===== src/rtl/traffic_seq_monitor_pkg.sv =====
// Shared types for the traffic light controller and its sequence monitor.
//   light_t      : light color encoding (2'b11 is not a legal color)
//   mon_err_t    : monitor error codes, ordered by reporting priority
//   trk_state_t  : round tracker states
//   next_color() : legal successor of a color (RED->GREEN->YELLOW->RED)
package traffic_pkg;

  typedef enum logic [1:0] {
    RED    = 2'd0,
    GREEN  = 2'd1,
    YELLOW = 2'd2
  } light_t;

  typedef enum logic [1:0] {
    ERR_NONE  = 2'd0,
    ERR_ENC   = 2'd1,
    ERR_SKIP  = 2'd2,
    ERR_STUCK = 2'd3
  } mon_err_t;

  typedef enum logic [1:0] {
    S_SYNC = 2'd0,
    S_R    = 2'd1,
    S_G    = 2'd2,
    S_Y    = 2'd3
  } trk_state_t;

  // The illegal encoding maps to RED so that a RED sample right after it
  // is treated as a fresh start rather than a second error.
  function automatic light_t next_color(input light_t c);
    case (c)
      RED:     return GREEN;
      GREEN:   return YELLOW;
      YELLOW:  return RED;
      default: return RED;
    endcase
  endfunction

endpackage


===== src/rtl/traffic_seq_monitor_if.sv =====
// Monitor signal bundle.
//   master : drives color / mon_en / clr_err, observes status
//   slave  : the monitor; observes color, drives err / err_code / seq_ok /
//            cycle_cnt / err_cnt
interface traffic_seq_monitor_if
  import traffic_pkg::*;
#(
  parameter int CNT_W = 16
) ();

  light_t             color;
  logic               mon_en;
  logic               clr_err;
  logic               err;
  mon_err_t           err_code;
  logic               seq_ok;
  logic [CNT_W-1:0]   cycle_cnt;
  logic [7:0]         err_cnt;

  modport master (
    output color, mon_en, clr_err,
    input  err, err_code, seq_ok, cycle_cnt, err_cnt
  );

  modport slave (
    input  color, mon_en, clr_err,
    output err, err_code, seq_ok, cycle_cnt, err_cnt
  );

endinterface


===== src/rtl/traffic_seq_monitor_tracker.sv =====
// Round tracker: follows RED->GREEN->YELLOW->RED and counts completed rounds.
//   clk, rst_n : clock, async active-low reset
//   sample     : a color is sampled this edge
//   color      : sampled color
//   sync_clr   : error on this sample or monitor disabled; back to S_SYNC
//   cycle_cnt  : completed rounds, saturating
//   seq_ok     : one-cycle pulse per completed round
//
// state  | meaning
// S_SYNC | waiting for a RED to align to the sequence
// S_R    | in red phase
// S_G    | in green phase
// S_Y    | in yellow phase; next RED completes a round
module traffic_seq_tracker
  import traffic_pkg::*;
#(
  parameter int CNT_W = 16
) (
  input  logic             clk,
  input  logic             rst_n,
  input  logic             sample,
  input  light_t           color,
  input  logic             sync_clr,
  output logic [CNT_W-1:0] cycle_cnt,
  output logic             seq_ok
);

  trk_state_t state;

  always_ff @(posedge clk or negedge rst_n) begin
    if (!rst_n) begin
      state     <= S_SYNC;
      cycle_cnt <= '0;
      seq_ok    <= 1'b0;
    end else begin
      seq_ok <= 1'b0;
      // an offending sample is never used to resync, even if it is RED
      if (sync_clr) begin
        state <= S_SYNC;
      end else if (sample) begin
        case (state)
          S_SYNC: if (color == RED)    state <= S_R;
          S_R:    if (color == GREEN)  state <= S_G;
          S_G:    if (color == YELLOW) state <= S_Y;
          S_Y: begin
            if (color == RED) begin
              state  <= S_R;
              seq_ok <= 1'b1;
              if (cycle_cnt != '1) cycle_cnt <= cycle_cnt + CNT_W'(1);
            end
          end
          default: state <= S_SYNC;
        endcase
      end
    end
  end

endmodule


===== src/rtl/traffic_seq_monitor.sv =====
// Sequence checker for the traffic light controller's color output.
// Flags illegal encodings, skipped phases and stuck phases; counts rounds.
//   clk, rst_n : clock, async active-low reset
//   mon        : traffic_seq_monitor_if.slave (color/mon_en/clr_err in,
//                err/err_code/seq_ok/cycle_cnt/err_cnt out)
// Build option: TRAFFIC_MON_STATS_EN builds the saturating error-event
// counter; without it err_cnt reads 0.
module traffic_seq_monitor
  import traffic_pkg::*;
#(
  parameter int CNT_W       = 16,
  parameter int STUCK_LIMIT = 4
) (
  input logic                   clk,
  input logic                   rst_n,
  traffic_seq_monitor_if.slave  mon
);

  localparam int DW = $clog2(STUCK_LIMIT + 1);
  localparam logic [DW-1:0] DWELL_MAX = DW'(STUCK_LIMIT);

  light_t          prev_color;
  logic            prev_valid;
  logic [DW-1:0]   dwell;
  logic            err_q;
  mon_err_t        err_code_q;

  logic            sample;
  logic            same;
  logic            enc_hit, skip_hit, stuck_hit, err_hit;
  mon_err_t        hit_code;

  always_comb begin
    sample    = mon.mon_en;
    same      = prev_valid && (mon.color == prev_color);
    enc_hit   = sample && (2'(mon.color) == 2'b11);
    skip_hit  = sample && prev_valid && !same && (mon.color != next_color(prev_color));
    // fires only on the repeat that brings dwell up to the limit; dwell then holds
    stuck_hit = sample && same && (dwell == DWELL_MAX - DW'(1));
    err_hit   = enc_hit || skip_hit || stuck_hit;
    hit_code  = ERR_NONE;
    if (enc_hit)        hit_code = ERR_ENC;
    else if (skip_hit)  hit_code = ERR_SKIP;
    else if (stuck_hit) hit_code = ERR_STUCK;
  end

  always_ff @(posedge clk or negedge rst_n) begin
    if (!rst_n) begin
      prev_color <= RED;
      prev_valid <= 1'b0;
      dwell      <= '0;
    end else if (!sample) begin
      prev_valid <= 1'b0;
      dwell      <= '0;
    end else begin
      prev_color <= mon.color;
      prev_valid <= 1'b1;
      if (!same)                  dwell <= '0;
      else if (dwell != DWELL_MAX) dwell <= dwell + DW'(1);
    end
  end

  // A new error beats a simultaneous clear and reports its own code.
  always_ff @(posedge clk or negedge rst_n) begin
    if (!rst_n) begin
      err_q      <= 1'b0;
      err_code_q <= ERR_NONE;
    end else if (err_hit) begin
      err_q <= 1'b1;
      if (!err_q || mon.clr_err) err_code_q <= hit_code;
    end else if (mon.clr_err) begin
      err_q      <= 1'b0;
      err_code_q <= ERR_NONE;
    end
  end

  assign mon.err      = err_q;
  assign mon.err_code = err_code_q;

`ifdef TRAFFIC_MON_STATS_EN
  logic [7:0] err_cnt_q;

  always_ff @(posedge clk or negedge rst_n) begin
    if (!rst_n) begin
      err_cnt_q <= 8'd0;
    end else if (mon.clr_err) begin
      err_cnt_q <= err_hit ? 8'd1 : 8'd0;
    end else if (err_hit && (err_cnt_q != 8'hFF)) begin
      err_cnt_q <= err_cnt_q + 8'd1;
    end
  end

  assign mon.err_cnt = err_cnt_q;
`else
  assign mon.err_cnt = 8'd0;
`endif

  traffic_seq_tracker #(.CNT_W(CNT_W)) u_tracker (
    .clk       (clk),
    .rst_n     (rst_n),
    .sample    (sample),
    .color     (mon.color),
    .sync_clr  (err_hit || !sample),
    .cycle_cnt (mon.cycle_cnt),
    .seq_ok    (mon.seq_ok)
  );

endmodule


===== src/flat_wrapper.sv =====
// flat-port wrapper written by rule: the top's interface ports become plain ports
module traffic_seq_monitor_flat import traffic_pkg::*;
#(
  parameter int CNT_W       = 16,
  parameter int STUCK_LIMIT = 4
)
  (clk, rst_n, mon_color, mon_mon_en, mon_clr_err, mon_err, mon_err_code, mon_seq_ok, mon_cycle_cnt, mon_err_cnt);
  traffic_seq_monitor_if #(.CNT_W(CNT_W)) mon_i ();
  input logic clk;
  input logic rst_n;
  input wire logic [$bits(mon_i.color)-1:0] mon_color;
  input wire logic [$bits(mon_i.mon_en)-1:0] mon_mon_en;
  input wire logic [$bits(mon_i.clr_err)-1:0] mon_clr_err;
  output wire logic [$bits(mon_i.err)-1:0] mon_err;
  output wire logic [$bits(mon_i.err_code)-1:0] mon_err_code;
  output wire logic [$bits(mon_i.seq_ok)-1:0] mon_seq_ok;
  output wire logic [$bits(mon_i.cycle_cnt)-1:0] mon_cycle_cnt;
  output wire logic [$bits(mon_i.err_cnt)-1:0] mon_err_cnt;
  assign mon_i.color = mon_color;
  assign mon_i.mon_en = mon_mon_en;
  assign mon_i.clr_err = mon_clr_err;
  assign mon_err = mon_i.err;
  assign mon_err_code = mon_i.err_code;
  assign mon_seq_ok = mon_i.seq_ok;
  assign mon_cycle_cnt = mon_i.cycle_cnt;
  assign mon_err_cnt = mon_i.err_cnt;
  traffic_seq_monitor #(.CNT_W(CNT_W), .STUCK_LIMIT(STUCK_LIMIT)) u_core (.clk(clk), .rst_n(rst_n), .mon(mon_i));
endmodule

===== config.mk =====
export PLATFORM = ihp-sg13g2
export DESIGN_NAME = traffic_seq_monitor_flat
export DESIGN_NICKNAME = d
export VERILOG_FILES = /design/src/rtl/traffic_seq_monitor_pkg.sv /design/src/rtl/traffic_seq_monitor_if.sv /design/src/rtl/traffic_seq_monitor_tracker.sv /design/src/rtl/traffic_seq_monitor.sv /design/src/flat_wrapper.sv
export SDC_FILE = /design/constraint.sdc
export NUM_CORES = 1
export LEC_CHECK = 0
export ABC_CLOCK_PERIOD_IN_PS = 3800
export BUFFER_PORTS_ARGS = -buffer_cell sg13g2_buf_2
export CAP_MARGIN = 15
export CORE_MARGIN = 17
export CORE_UTILIZATION = 59
export DETAILED_ROUTE_END_ITERATION = 8
export MAX_ROUTING_LAYER = Metal4
export PLACE_DENSITY = 0.94
export SYNTH_ARGS = -nofsm -noshare
export SYNTH_HDL_FRONTEND = slang
export SYNTH_SLANG_ARGS = --single-unit

===== constraint.sdc =====
create_clock -name clk -period 3.8 [get_ports clk]
set_input_delay 0.76 -clock clk [delete_from_list [all_inputs] [get_ports clk]]
set_output_delay 0.76 -clock clk [all_outputs]
set_load 0.03 [all_outputs]

==> After elaboration in Yosys (flattened, before gate mapping) <==
Cells that the tools add are included.
{ "totals": {"elab_cells": 74, "regBits": 28, "inputBits": 6, "out_inout_bits": 28} }
{ "classes": {"n_eq_ne": 17, "addsub": 2, "n_reduce_logical": 23, "n_mux": 23, "bitwise_logic": 1} }
{ "op_table": {"columns": ["cell", "n"], "rows": [
  ["2-bit 2-to-1 mux", 11],
  ["16-bit by 1-bit adder with 16-bit output (second input constant)", 1],
  ["16-bit != test (second input constant)", 1],
  ["3-bit != test (second input constant)", 4],
  ["3-bit 2-to-1 mux", 3],
  ["2-bit == test (second input constant)", 4],
  ["1-bit logical AND", 7],
  ["1-bit 2-to-1 mux", 7],
  ["2-bit by 1-bit == test with 1-bit output (second input constant)", 3],
  ["2-bit logical NOT", 3],
  ["2-bit case mux with 3 select lines", 1],
  ["5-bit AND reduction", 1],
  ["1-bit logical OR", 4],
  ["2-bit case mux with 2 select lines", 1],
  ["4-bit AND reduction", 1],
  ["2-bit nonzero test", 2],
  ["3-bit by 1-bit adder with 3-bit output (second input constant)", 1],
  ["3-bit by 2-bit == test with 1-bit output (second input constant)", 1],
  ["1-bit logical NOT", 3],
  ["3-bit by 1-bit != test with 1-bit output (second input constant)", 1],
  ["2-bit == test", 1],
  ["2-bit != test", 1],
  ["2-bit != test (second input constant)", 1],
  ["2-bit AND reduction", 1],
  ["other kinds (2)", 2]
]} }

==> Longest topological paths before layout <==
Gate-level depths: netlist of run 1.
{ "logic_depth": {"depth_word": 10, "ltp_mapped": 7, "mapped_depth_nobuf": 6} }

==> Modules after synthesis <==
A second synthesis of run 1 with hierarchy kept.
{ "unflattened": {"cells_unflattened": 157, "hier_area_um2": 2670.7} }
{ "by_module_without_submodules": {"columns": ["mod", "seq_area_each_um2", "cells_per_inst", "n_inst", "area_per_inst_um2"], "rows": [
  ["traffic_seq_tracker", 930.8, 99, 1, 1761.7],
  ["traffic_seq_monitor", 440.9, 58, 1, 909.0]
]} }

==> Worst setup path before layout of run 1 <==
Ideal clock, no wire load.
{ "synth_path": {"path_kind": "input -> register", "from": "input port mon_color[1]", "to": "register u_core.u_tracker.cycle_cnt[4]", "stages": 6, "setup_ns": 0.127, "arrival_ns": 1.560, "path_buffers": 1, "setup_slack_ns": 2.113, "t_required_ns": 3.673, "path_cell_list": "nand2b_1 -> nor3_1 -> o21ai_1 -> buf_4 -> nor4_1 -> xor2_1"} }
{ "synth_between": {"elab_chain_len": 10, "elab_cells_between_ends": 16, "cone_classes": "3 x eq/ne; 1 x bitwise; 12 x reduce/logical"} }
{ "synth_lines": {"columns": ["element", "line", "text"], "rows": [
  ["from (decl)", "flat_wrapper.sv:11", "input wire logic [$bits(mon_i.color)-1:0] mon_color;"],
  ["2-bit == test", "traffic_seq_monitor.sv:35", "same = prev_valid && (mon.color == prev_color);"],
  ["1-bit logical AND", "traffic_seq_monitor.sv:35", null],
  ["1-bit logical NOT", "traffic_seq_monitor.sv:37", "skip_hit = sample && prev_valid && !same && (mon.color != next_color(prev_color));"],
  ["1-bit logical AND (2 in series)", "traffic_seq_monitor.sv:37", null],
  ["1-bit logical OR (2 in series)", "traffic_seq_monitor.sv:40", "err_hit = enc_hit || skip_hit || stuck_hit;"],
  ["1-bit logical OR", "traffic_seq_monitor.sv:103", ".sync_clr (err_hit || !sample),"],
  ["1-bit NOT (no source line)", null, null],
  ["5-bit AND reduction (no source line) (*)", null, null],
  ["to (signal assigned)", "traffic_seq_monitor_tracker.sv:49", "if (cycle_cnt != '1) cycle_cnt <= cycle_cnt + CNT_W'(1);"],
  ["to (decl)", "traffic_seq_monitor_tracker.sv:24", "output logic [CNT_W-1:0] cycle_cnt,"]
]} }
Mark *: on every way between the ends. The rest lies on a longest branch, timed or not.
A chain may end at the register's enable or synchronous reset.

==> Final worst setup path of run 1 <==
{ "layout_path": {"from": "input port mon_mon_en", "to": "register u_core.u_tracker.cycle_cnt[8]"} }
{ "layout_between": {"elab_chain_len": 8, "elab_cells_between_ends": 12, "cone_classes": "1 x bitwise; 11 x reduce/logical"} }
{ "layout_lines": {"columns": ["element", "line", "text"], "rows": [
  ["from (decl)", "flat_wrapper.sv:12", "input wire logic [$bits(mon_i.mon_en)-1:0] mon_mon_en;"],
  ["1-bit logical AND (3 in series)", "traffic_seq_monitor.sv:37", null],
  ["1-bit logical OR (2 in series)", "traffic_seq_monitor.sv:40", null],
  ["1-bit logical OR", "traffic_seq_monitor.sv:103", null],
  ["1-bit NOT (no source line)", null, null],
  ["5-bit AND reduction (no source line) (*)", null, null]
]} }
Marked as above.

==> metrics.csv, run 1 <==
stage,metric,value,unit
setup_path,CP Class,primary input to flip-flop,
sta,clk_skew,0.009147,ns
die,CORE AREA,0.004318,mm^2
sta,Final setup viols,0,
die,Vert. Die Dim,101.6,um
yosys,Mapped Area,0.002698,mm^2
power,pwr/cell area,179.6,mW/mm^2
yosys,Synth area leader,dfrbpq_1,
routing,drt first pass iters,4,
power,Worst VDD drop,1.446,mV
clock_network,H-tree levels,2,
grt,GRT overflow,0,
power,sequential share of power,0.770,
grt,largest net degree at the start of global routing,9,
power,Comb pwr share,0.075,
yosys,top-area cell type share of the netlist area,0.5084,
routing,WL Metal4,316,um
yosys,register area share after synthesis,0.5084,
clock_network,"Reg clk slew, reported paths",0.07,ns
layout,Inserted Diodes,0,
yosys,simple-gate share of the synthesized area,0.2374,
yosys,xor/xnor cell area share of the yosys netlist,0.09146,
placed_design,PortBufs,25,
routing,Via density,6.450,
min_path,hold path endpoint,u_core.u_tracker.cycle_cnt[8]$_DFFE_PN0P_,
power,Pint,0.4378,mW
setup_path,R2R depth,7,
yosys,most frequent cells after synthesis,"28 x dfrbpq_1, 20 x nand2_1, 12 x o21ai_1",
sta,Tmin final,1.981,ns
sta,fmax,0.5047,GHz
layout,Syn-to-layout area delta,8.272,%
setup_path,internal reg-to-reg setup slack,2.21,ns
grt,antenna violations before repair,0,
routing,DRT Metal2 WL,2.554,mm
routing,DRC violations left,0,
die,die width,101.6,um
clock_network,hold buffer count at CTS,0,
yosys,syn_area_per_cell,16.97,um^2
yosys,"count leader, synth",dfrbpq_1,
sta,max-fanout violation count,0,
yosys,cells taking the most area after synthesis,"dfrbpq_1 51%, nand2_1 5.4%, xnor2_1 5.4%",
placed_design,Final GP Congestion,0.6781,
routing,WL Metal3,1.952,mm
power,Sw Ratio,0.1652,
power,Psw,0.08667,mW
layout,layout cell share with drive strength beyond 1,0.1623,
grt,first-pass GRT wire length,7.790,mm
die,Ports,34,
grt,Total Routing Usage GR,0.09642,
yosys,Compound-Gate Fraction of Synth Area,0.06994,
setup_path,RR Endpoint,u_core.u_tracker.cycle_cnt[1]$_DFFE_PN0P_,
die,num rows,17,
setup_path,Worst EP arrival,2.06,ns
yosys,post-synth cell types,25,
sta,final worst-path cycle share,0.5214,
clock_network,total CTS buffers,5,
sta,final count of hold timing violations,0,
setup_path,critical-path maximum fanout,8,
setup_path,critical path capture point type,flip-flop,
clock_network,Post-CTS Setup Inserts,0,
sta,setup tns final,0,ns
layout,FF+latch area,0.001372,mm^2
die,DIE AREA,0.01033,mm^2
routing,Routed Antenna Nets,0,
clock_network,Max clock buf depth,2,
min_path,worst hold path depth,1,
die,n_taps,0,
yosys,"flops & latches, synth",28,
yosys,mux share of post-synthesis cell area,0.01345,
clock_network,Clock Sinks,28,
power,Static Leak,101.5,nW
die,Initial Utilization,0.6248,
clock_network,insertion delay to the later sink of the worst-skew pair,0.21,ns
power,total power,0.5245,mW
placed_design,post-DP HPWL,3.809,mm
run_status,status,completed,
layout,final net count,199,
min_path,worst hold path type,flip-flop to flip-flop,
routing,routed vias,1232,
layout,multi-input logic area,0.001112,mm^2
sta,Max-slew headroom,0.8647,
sta,RSZ-0062 raised after global routing,no,
setup_path,CP startpoint kind,primary input,
setup_path,R2R Path Start,u_core.dwell[1]$_DFFE_PN0P_,
routing,Avg WL per Cell,25.25,um
layout,fill cell count,205,
yosys,Synth warnings,1,
flow_run,max-cap violation count,0,
yosys,"Top FF cell, synth",dfrbpq_1,
sta,Worst-Margin Slew,0.3393,ns
yosys,largest family of logic cells by synthesized area,simple AND/OR/NAND/NOR gates,
sta,Max Slew Vio Count,0,
clock_network,post-CTS resize count,0,
power,Clk pwr share,0.156,
clock_network,root buffer cell,buf_2,
routing,initial DRC count,83,
routing,routed wire length,4.822,mm
yosys,Mapped Cells,159,
clock_network,CTS tree,done,
grt,vias in the first global route,1202,
min_path,min-delay src,u_core.u_tracker.cycle_cnt[8]$_DFFE_PN0P_,
setup_path,data required time of the worst path,3.88,ns
## stage by stage
step                        util  cells  setup slack (ns)  hold slack (ns)  cell area, um^2
after floorplan                -    166             2.113           0.2730             2749
after global placement    0.6660    186             1.797           0.2823             2876
after detailed placement  0.6660    186             1.641           0.2951             2876
after CTS                 0.6765    191             1.855           0.3146             2921
after global routing      0.6765    191             1.702           0.3371             2921
final                     0.6765    191             1.819           0.3070             2921
## registers in the layout, summed over array words and instances (netlist names)
name                        flops
u_core.dwell                    3
u_core.mon.err                  1
u_core.mon.err_code             2
u_core.prev_color               2
u_core.prev_valid               1
u_core.u_tracker.cycle_cnt     16
u_core.u_tracker.seq_ok         1
u_core.u_tracker.state          2
## cell type report
cell class	instances	area share
Tie cell	8	0.01988
Multi-Input combinational cell	108	0.3807
Sequential cell	28	0.4696
Inverter	9	0.01677
Clock buffer	5	0.01553
Timing Repair Buffer	33	0.09752
## power groups by stage
stage               logic, mW  clock network, mW  registers, mW
finish                 0.0393             0.0816          0.404
global placement       0.0371                  0          0.411
floorplan              0.0261                  0          0.415
global route           0.0433             0.0933          0.403
detailed placement     0.0387                  0          0.412
CTS                    0.0389             0.0861          0.403
## worst max-delay path by stage
stage	startpoint	end	slack (ns)	depth (start not counted)
6_report	mon_mon_en	u_core.u_tracker.cycle_cnt[8]$_DFFE_PN0P_	1.82	8
5_1_grt	mon_mon_en	u_core.u_tracker.cycle_cnt[8]$_DFFE_PN0P_	1.70	8
4_1_cts	mon_mon_en	u_core.u_tracker.cycle_cnt[8]$_DFFE_PN0P_	1.86	8
3_5_place_dp	mon_mon_en	u_core.u_tracker.cycle_cnt[8]$_DFFE_PN0P_	1.64	8
3_3_place_gp	mon_mon_en	u_core.u_tracker.cycle_cnt[8]$_DFFE_PN0P_	1.80	8
2_1_floorplan	mon_color[1]	u_core.u_tracker.cycle_cnt[4]$_DFFE_PN0P_	2.11	6
## metal layers
metal	up-vias	GRT usage	part of all wire
Metal1	613	-	-
Metal5	-	-	0
Metal4	0	0.001415	0.066
Metal2	559	0.1981	0.53
Metal3	60	0.09153	0.40
## kinds of logic (layout without fill, tap and decap cells)
logic type | Yosys count | after routing
simple gates | 70 | 70
buf+inv | 22 | 47
flops | 28 | 28
compound gates | 19 | 19
other cells | 1 | 8
mux | 2 | 2
xor+xnor | 17 | 17
## worst max-delay path, stage by stage
cell,delay [ns]
buf_2,0.08
buf_1,0.12
nand2_1,0.06
nor3_1,0.28
o21ai_1,0.20
buf_1,0.19
nor4_1,0.23
xor2_1,0.14
## cells in the final DEF (no fill, tap or decap), types with 2 or more instances in the layout
cell type and n:
a21oi_1 4, a221oi_1 3, and3_1 2, and4_1 4
buf_1 8, buf_2 30, dfrbpq_1 28, inv_1 9
mux2_1 2, nand2_1 20, nand2b_1 6, nand3_1 8
nand4_1 5, nor2_1 8, nor2b_1 5, nor3_1 5
nor4_1 4, o21ai_1 12, tielo 8, xnor2_1 10
xor2_1 7
No activity file was read; power rests on OpenSTA's default activity.
==> inputs of run 2 (changes only) <==
--- a/config.mk
+++ b/config.mk
@@ -5,14 +5,14 @@
 export SDC_FILE = /design/constraint.sdc
 export NUM_CORES = 1
 export LEC_CHECK = 0
-export ABC_CLOCK_PERIOD_IN_PS = 3800
+export ABC_CLOCK_PERIOD_IN_PS = 1600
 export BUFFER_PORTS_ARGS = -buffer_cell sg13g2_buf_2
 export CAP_MARGIN = 15
 export CORE_MARGIN = 17
-export CORE_UTILIZATION = 59
+export CORE_UTILIZATION = 49
 export DETAILED_ROUTE_END_ITERATION = 8
 export MAX_ROUTING_LAYER = Metal4
-export PLACE_DENSITY = 0.94
+export PLACE_DENSITY = 0.84
 export SYNTH_ARGS = -nofsm -noshare
 export SYNTH_HDL_FRONTEND = slang
 export SYNTH_SLANG_ARGS = --single-unit
==> constraint.sdc (replaced) <==
create_clock -name clk -period 1.6 [get_ports clk]
set_input_delay 0.32 -clock clk [delete_from_list [all_inputs] [get_ports clk]]
set_output_delay 0.32 -clock clk [all_outputs]
set_load 0.03 [all_outputs]
==> run 2 against run 1 <==
Against the previous run:
- non-clock buffer count up 6
- global-route usage down 2.4 points
- first-iteration DRC count down 43%
- critical path depth unchanged
- routed wire length down 14%
- count of clock-buffer cells in the layout unchanged
- largest power group unchanged
- register-to-register slack worse by 2.0 ns
- clock power rose to 3.0 times the previous value
==> metrics.csv, run 2 (synthesis gave the netlist of run 1 again) <==
stage,metric,value,unit
sta,Final setup viols,0,
clock_network,H-tree levels,2,
clock_network,Clock Sinks,28,
clock_network,CTS tree,done,
routing,drt first pass iters,4,
setup_path,CP Class,flip-flop to flip-flop,
grt,first-pass GRT wire length,6.919,mm
placed_design,DP Cell Count,192,
sta,fmax,0.6953,GHz
placed_design,post-DP HPWL,3.302,mm
routing,Via density,5.822,
sta,Max Slew Vio Count,0,
clock_network,root buffer cell,buf_4,
power,Worst VDD drop,2.741,mV
sta,final count of hold timing violations,0,
setup_path,CP startpoint kind,flip-flop,
routing,Avg WL per Cell,20.97,um
placed_design,Final GP Congestion,0.6140,
layout,fin area,0.003008,mm^2
clock_network,hold buffer count at CTS,0,
setup_path,slowest CP cell,dfrbpq_1,
clock_network,Max clock buf depth,2,
die,Vert. Die Dim,108.2,um
min_path,worst hold path type,primary input to flip-flop,
sta,Max-slew headroom,0.9093,
flow_run,max-cap violation count,0,
layout,final net count,205,
placed_design,PortBufs,25,
setup_path,Worst path max stage delay,0.23,ns
grt,GRT overflow,0,
layout,"commonest non-fill, non-tap cell in the layout",dfrbpq_1,
clock_network,total CTS buffers,5,
sta,setup tns final,0,ns
placed_design,Post-DP Area,0.002936,mm^2
die,DIE AREA,0.01171,mm^2
die,n_taps,0,
setup_path,critical path capture point type,flip-flop,
layout,max reg flops,16,
routing,DRC violations left,0,
die,Initial Utilization,0.5082,
routing,routed vias,1147,
setup_path,R2R depth,8,
setup_path,data required time of the worst path,1.67,ns
routing,initial DRC count,47,
min_path,worst hold path depth,1,
sta,Tmin final,1.438,ns
sta,RSZ-0062 raised after global routing,no,
setup_path,worst path cell trace,nand3b_1 -> and3_1 -> or4_1 -> o21ai_1 -> buf_8 -> buf_1 -> nand2b_1 -> xnor2_1,
layout,biggest regs,"u_core.u_tracker.cycle_cnt: 16 flops, u_core.dwell: 3 flops",
layout,"commonest cells after routing, fill and taps aside","28 x dfrbpq_1, 25 x buf_2, 20 x nand2_1, 13 x buf_1, 12 x o21ai_1",
die,CORE AREA,0.005309,mm^2
clock_network,Post-CTS Setup Inserts,0,
clock_network,post-CTS resize count,0,
routing,Routed Antenna Nets,0,
die,die width,108.2,um
clock_network,"Reg clk slew, reported paths",0.05,ns
grt,Total Routing Usage GR,0.07254,
layout,Inserted Diodes,0,
sta,final worst-path cycle share,0.8989,
grt,largest net degree at the start of global routing,9,
die,Ports,34,
clock_network,insertion delay to the later sink of the worst-skew pair,0.19,ns
layout,layout cell share with drive strength beyond 1,0.1624,
power,Static Leak,158.9,nW
sta,clk_skew,0.003382,ns
grt,antenna violations before repair,0,
setup_path,critical-path maximum fanout,7,
setup_path,Worst EP arrival,1.51,ns
layout,post-route insts no fill,197,
sta,Worst-Margin Slew,0.2274,ns
layout,most flop-heavy register,u_core.u_tracker.cycle_cnt,
power,pwr/cell area,434.2,mW/mm^2
layout,Syn-to-layout area delta,11.50,%
run_status,status,completed,
routing,routed wire length,4.132,mm
sta,max-fanout violation count,0,
die,num rows,19,
grt,vias in the first global route,1172,
run 2: area by class of cell:
type | count | area [um^2]
clock buffers | 5 | 72.58
fillers | 284 | 2301
inverters | 9 | 48.99
multi-input cells | 108 | 1112
flip-flops and latches | 28 | 1372
tie cells | 8 | 58.06
repair buffers | 39 | 344.7
run 2: critical path, delay by kind of cell (launching register included):
kind	cells	cell delay, ns
flops	1	0.23
simple gates	4	0.63
compound gates	1	0.14
xor+xnor	1	0.08
buf+inv	2	0.22
run 2: worst paths after layout:
kind,to,slack (ns),start
setup / recovery,u_core.u_tracker.cycle_cnt[9]$_DFFE_PN0P_,0.16,u_core.dwell[1]$_DFFE_PN0P_
hold / removal,u_core.prev_valid$_DFF_PN0_,0.24,mon_mon_en
setup reg to reg,u_core.u_tracker.cycle_cnt[9]$_DFFE_PN0P_,0.16,u_core.dwell[1]$_DFFE_PN0P_
hold reg to reg,u_core.u_tracker.cycle_cnt[11]$_DFFE_PN0P_,0.29,u_core.u_tracker.cycle_cnt[11]$_DFFE_PN0P_
max in group asynchronous,u_core.u_tracker.cycle_cnt[6]$_DFFE_PN0P_,0.99,rst_n
min in group asynchronous,u_core.u_tracker.cycle_cnt[0]$_DFFE_PN0P_,0.32,rst_n
run 2: metal layers:
| metal | share of wire | wire (um) | global-route usage | up-vias |
|---|---|---|---|---|
| Metal2 | 0.57 | 2354 | 0.1382 | 506 |
| Metal5 | 0 | 0 | - | - |
| Metal1 | - | - | - | 626 |
| Metal3 | 0.42 | 1723 | 0.07759 | 15 |
| Metal4 | 0.013 | 54 | 0 | 0 |
run 2: power breakdown:
group / internal (mW) / switching [mW]
Sequential: 0.953 / 0.0120
Combinational: 0.0316 / 0.0620
Clock: 0.115 / 0.132
Total: 1.10 / 0.206
run 2: through the flow:
stage                     worst slack, ns  power [mW]    util  hold slack, ns
after CTS                          0.1639       1.316  0.5666          0.2405
after global routing              0.04352       1.350  0.5666          0.2325
after floorplan                    0.3462       1.046       -          0.2730
final                              0.1618       1.306  0.5666          0.2426
after detailed placement           0.1875       1.070  0.5530          0.2828
after global placement             0.2011       1.069  0.5530          0.2792
==> inputs of run 3 (changes only) <==
==> constraint.sdc (replaced) <==
create_clock -name clk -period 1.6 [get_ports clk]
set_input_delay 0.48 -clock clk [delete_from_list [all_inputs] [get_ports clk]]
set_output_delay 0.48 -clock clk [all_outputs]
set_load 0.03 [all_outputs]
==> run 3 against run 2 <==
Against the previous run:
- first-iteration DRC count rose by 81%
- register-to-register slack hardly changed
- worst setup slack improved by 0.013 ns
- cell area down 1.0%
- sequential cell count did not move
- highest routed layer unchanged
==> metrics.csv, run 3 (synthesis gave the netlist of run 1 again) <==
stage,metric,value,unit
power,pwr/cell area,436.2,mW/mm^2
layout,Inserted Diodes,0,
die,Vert. Die Dim,108.2,um
power,total power,1.299,mW
placed_design,DP Cell Count,190,
clock_network,total CTS buffers,5,
clock_network,H-tree levels,2,
grt,first-pass GRT wire length,6.775,mm
sta,final worst slack,0.1751,ns
sta,Max Slew Vio Count,0,
layout,post-route insts no fill,195,
layout,layout cell share with drive strength beyond 1,0.1590,
setup_path,internal reg-to-reg setup slack,0.18,ns
placed_design,Final GP Congestion,0.6131,
setup_path,CP Class,flip-flop to flip-flop,
grt,GRT overflow,0,
setup_path,critical path capture point type,flip-flop,
power,Worst VDD drop,3.343,mV
layout,final net count,203,
die,CORE AREA,0.005309,mm^2
layout,most flop-heavy register,u_core.u_tracker.cycle_cnt,
die,num rows,19,
routing,initial DRC count,85,
clock_network,hold buffer count at CTS,0,
routing,Avg WL per Cell,20.87,um
sta,Tmin final,1.425,ns
setup_path,CP startpoint kind,flip-flop,
min_path,worst hold path type,flip-flop to flip-flop,
routing,routed wire length,4.070,mm
setup_path,Worst EP arrival,1.48,ns
grt,Total Routing Usage GR,0.06963,
die,Ports,34,
die,die width,108.2,um
sta,fmax,0.7018,GHz
flow_run,max-cap violation count,0,
sta,clk_skew,0.004386,ns
layout,max reg flops,16,
routing,drt first pass iters,4,
clock_network,post-CTS resize count,0,
routing,DRC violations left,0,
die,DIE AREA,0.01171,mm^2
placed_design,pre-CTS setup slack,0.03741,ns
clock_network,CTS tree,done,
sta,RSZ-0062 raised after global routing,no,
setup_path,data required time of the worst path,1.66,ns
sta,Worst-Margin Slew,0.2396,ns
die,n_taps,0,
grt,antenna violations before repair,0,
clock_network,Max clock buf depth,2,
power,Static Leak,157.0,nW
layout,"commonest cells after routing, fill and taps aside","28 x dfrbpq_1, 25 x buf_2, 20 x nand2_1, 12 x o21ai_1, 12 x buf_1",
routing,Routed Antenna Nets,0,
routing,routed vias,1143,
clock_network,root buffer cell,buf_4,
routing,Via density,5.862,
die,Initial Utilization,0.5082,
placed_design,PortBufs,25,
sta,max-fanout violation count,0,
sta,Final setup viols,0,
sta,final worst-path cycle share,0.8906,
clock_network,"Reg clk slew, reported paths",0.04,ns
layout,biggest regs,"u_core.u_tracker.cycle_cnt: 16 flops, u_core.dwell: 3 flops",
run_status,status,completed,
setup_path,critical-path maximum fanout,6,
grt,vias in the first global route,1160,
sta,setup tns final,0,ns
sta,Max-slew headroom,0.9044,
clock_network,Clock Sinks,28,
grt,largest net degree at the start of global routing,9,
layout,"commonest non-fill, non-tap cell in the layout",dfrbpq_1,
clock_network,insertion delay to the later sink of the worst-skew pair,0.19,ns
placed_design,post-DP HPWL,3.251,mm
sta,final count of hold timing violations,0,
layout,final core utilization,0.5608,
layout,Syn-to-layout area delta,10.36,%
clock_network,Post-CTS Setup Inserts,0,
-- run 3: cell count changes in the layout (fill, tap and decap cells not counted) --
cell   before  now
buf_1      13   12
buf_8       1    0
-- run 3: worst paths after layout --
check / startpoint / end / depth (start not counted)
max in group asynchronous: rst_n / u_core.mon.err$_DFFE_PN0P_ / 2
min in group asynchronous: rst_n / u_core.u_tracker.cycle_cnt[10]$_DFFE_PN0P_ / 1
min: u_core.u_tracker.cycle_cnt[11]$_DFFE_PN0P_ / u_core.u_tracker.cycle_cnt[11]$_DFFE_PN0P_ / 1
max: u_core.dwell[1]$_DFFE_PN0P_ / u_core.u_tracker.cycle_cnt[4]$_DFFE_PN0P_ / 7
min reg2reg: u_core.u_tracker.cycle_cnt[11]$_DFFE_PN0P_ / u_core.u_tracker.cycle_cnt[11]$_DFFE_PN0P_ / 1
max reg2reg: u_core.dwell[1]$_DFFE_PN0P_ / u_core.u_tracker.cycle_cnt[4]$_DFFE_PN0P_ / 7
-- run 3: cell type report --
cell class / count / area, um^2
fill: 299 / 2332
sequential: 28 / 1372
multi-input combinational: 108 / 1112
timing repair buffer: 37 / 313.9
clock buffer: 5 / 72.58
tie: 8 / 58.06
inverter: 9 / 48.99
-- run 3: power by group --
group | internal, mW | switching, mW
logic | 0.0313 | 0.0607
clock network | 0.115 | 0.126
registers | 0.954 | 0.0119
total | 1.10 | 0.199
-- run 3: routing by layer --
| layer | up-vias | track usage | share of wire | wire length [um] |
|---|---|---|---|---|
| Metal4 | 0 | 0 | 0.014 | 58 |
| Metal2 | 501 | 0.1370 | 0.56 | 2266 |
| Metal1 | 624 | - | - | - |
| Metal3 | 18 | 0.07130 | 0.43 | 1745 |
| Metal5 | - | - | 0 | 0 |
-- run 3: stage by stage --
stage	hold slack (ns)	area, um^2
finish	0.2927	2977
global placement	0.2820	2905
CTS	0.2984	2977
detailed placement	0.2863	2905
global route	0.3128	2977
floorplan	0.2730	2749
-- run 3: critical path, stage by stage (launching register included) --
cell,delay [ns]
dfrbpq_1,0.22
nand3b_1,0.21
and3_1,0.14
or4_1,0.22
o21ai_1,0.14
buf_1,0.17
nor4_1,0.08
xor2_1,0.12
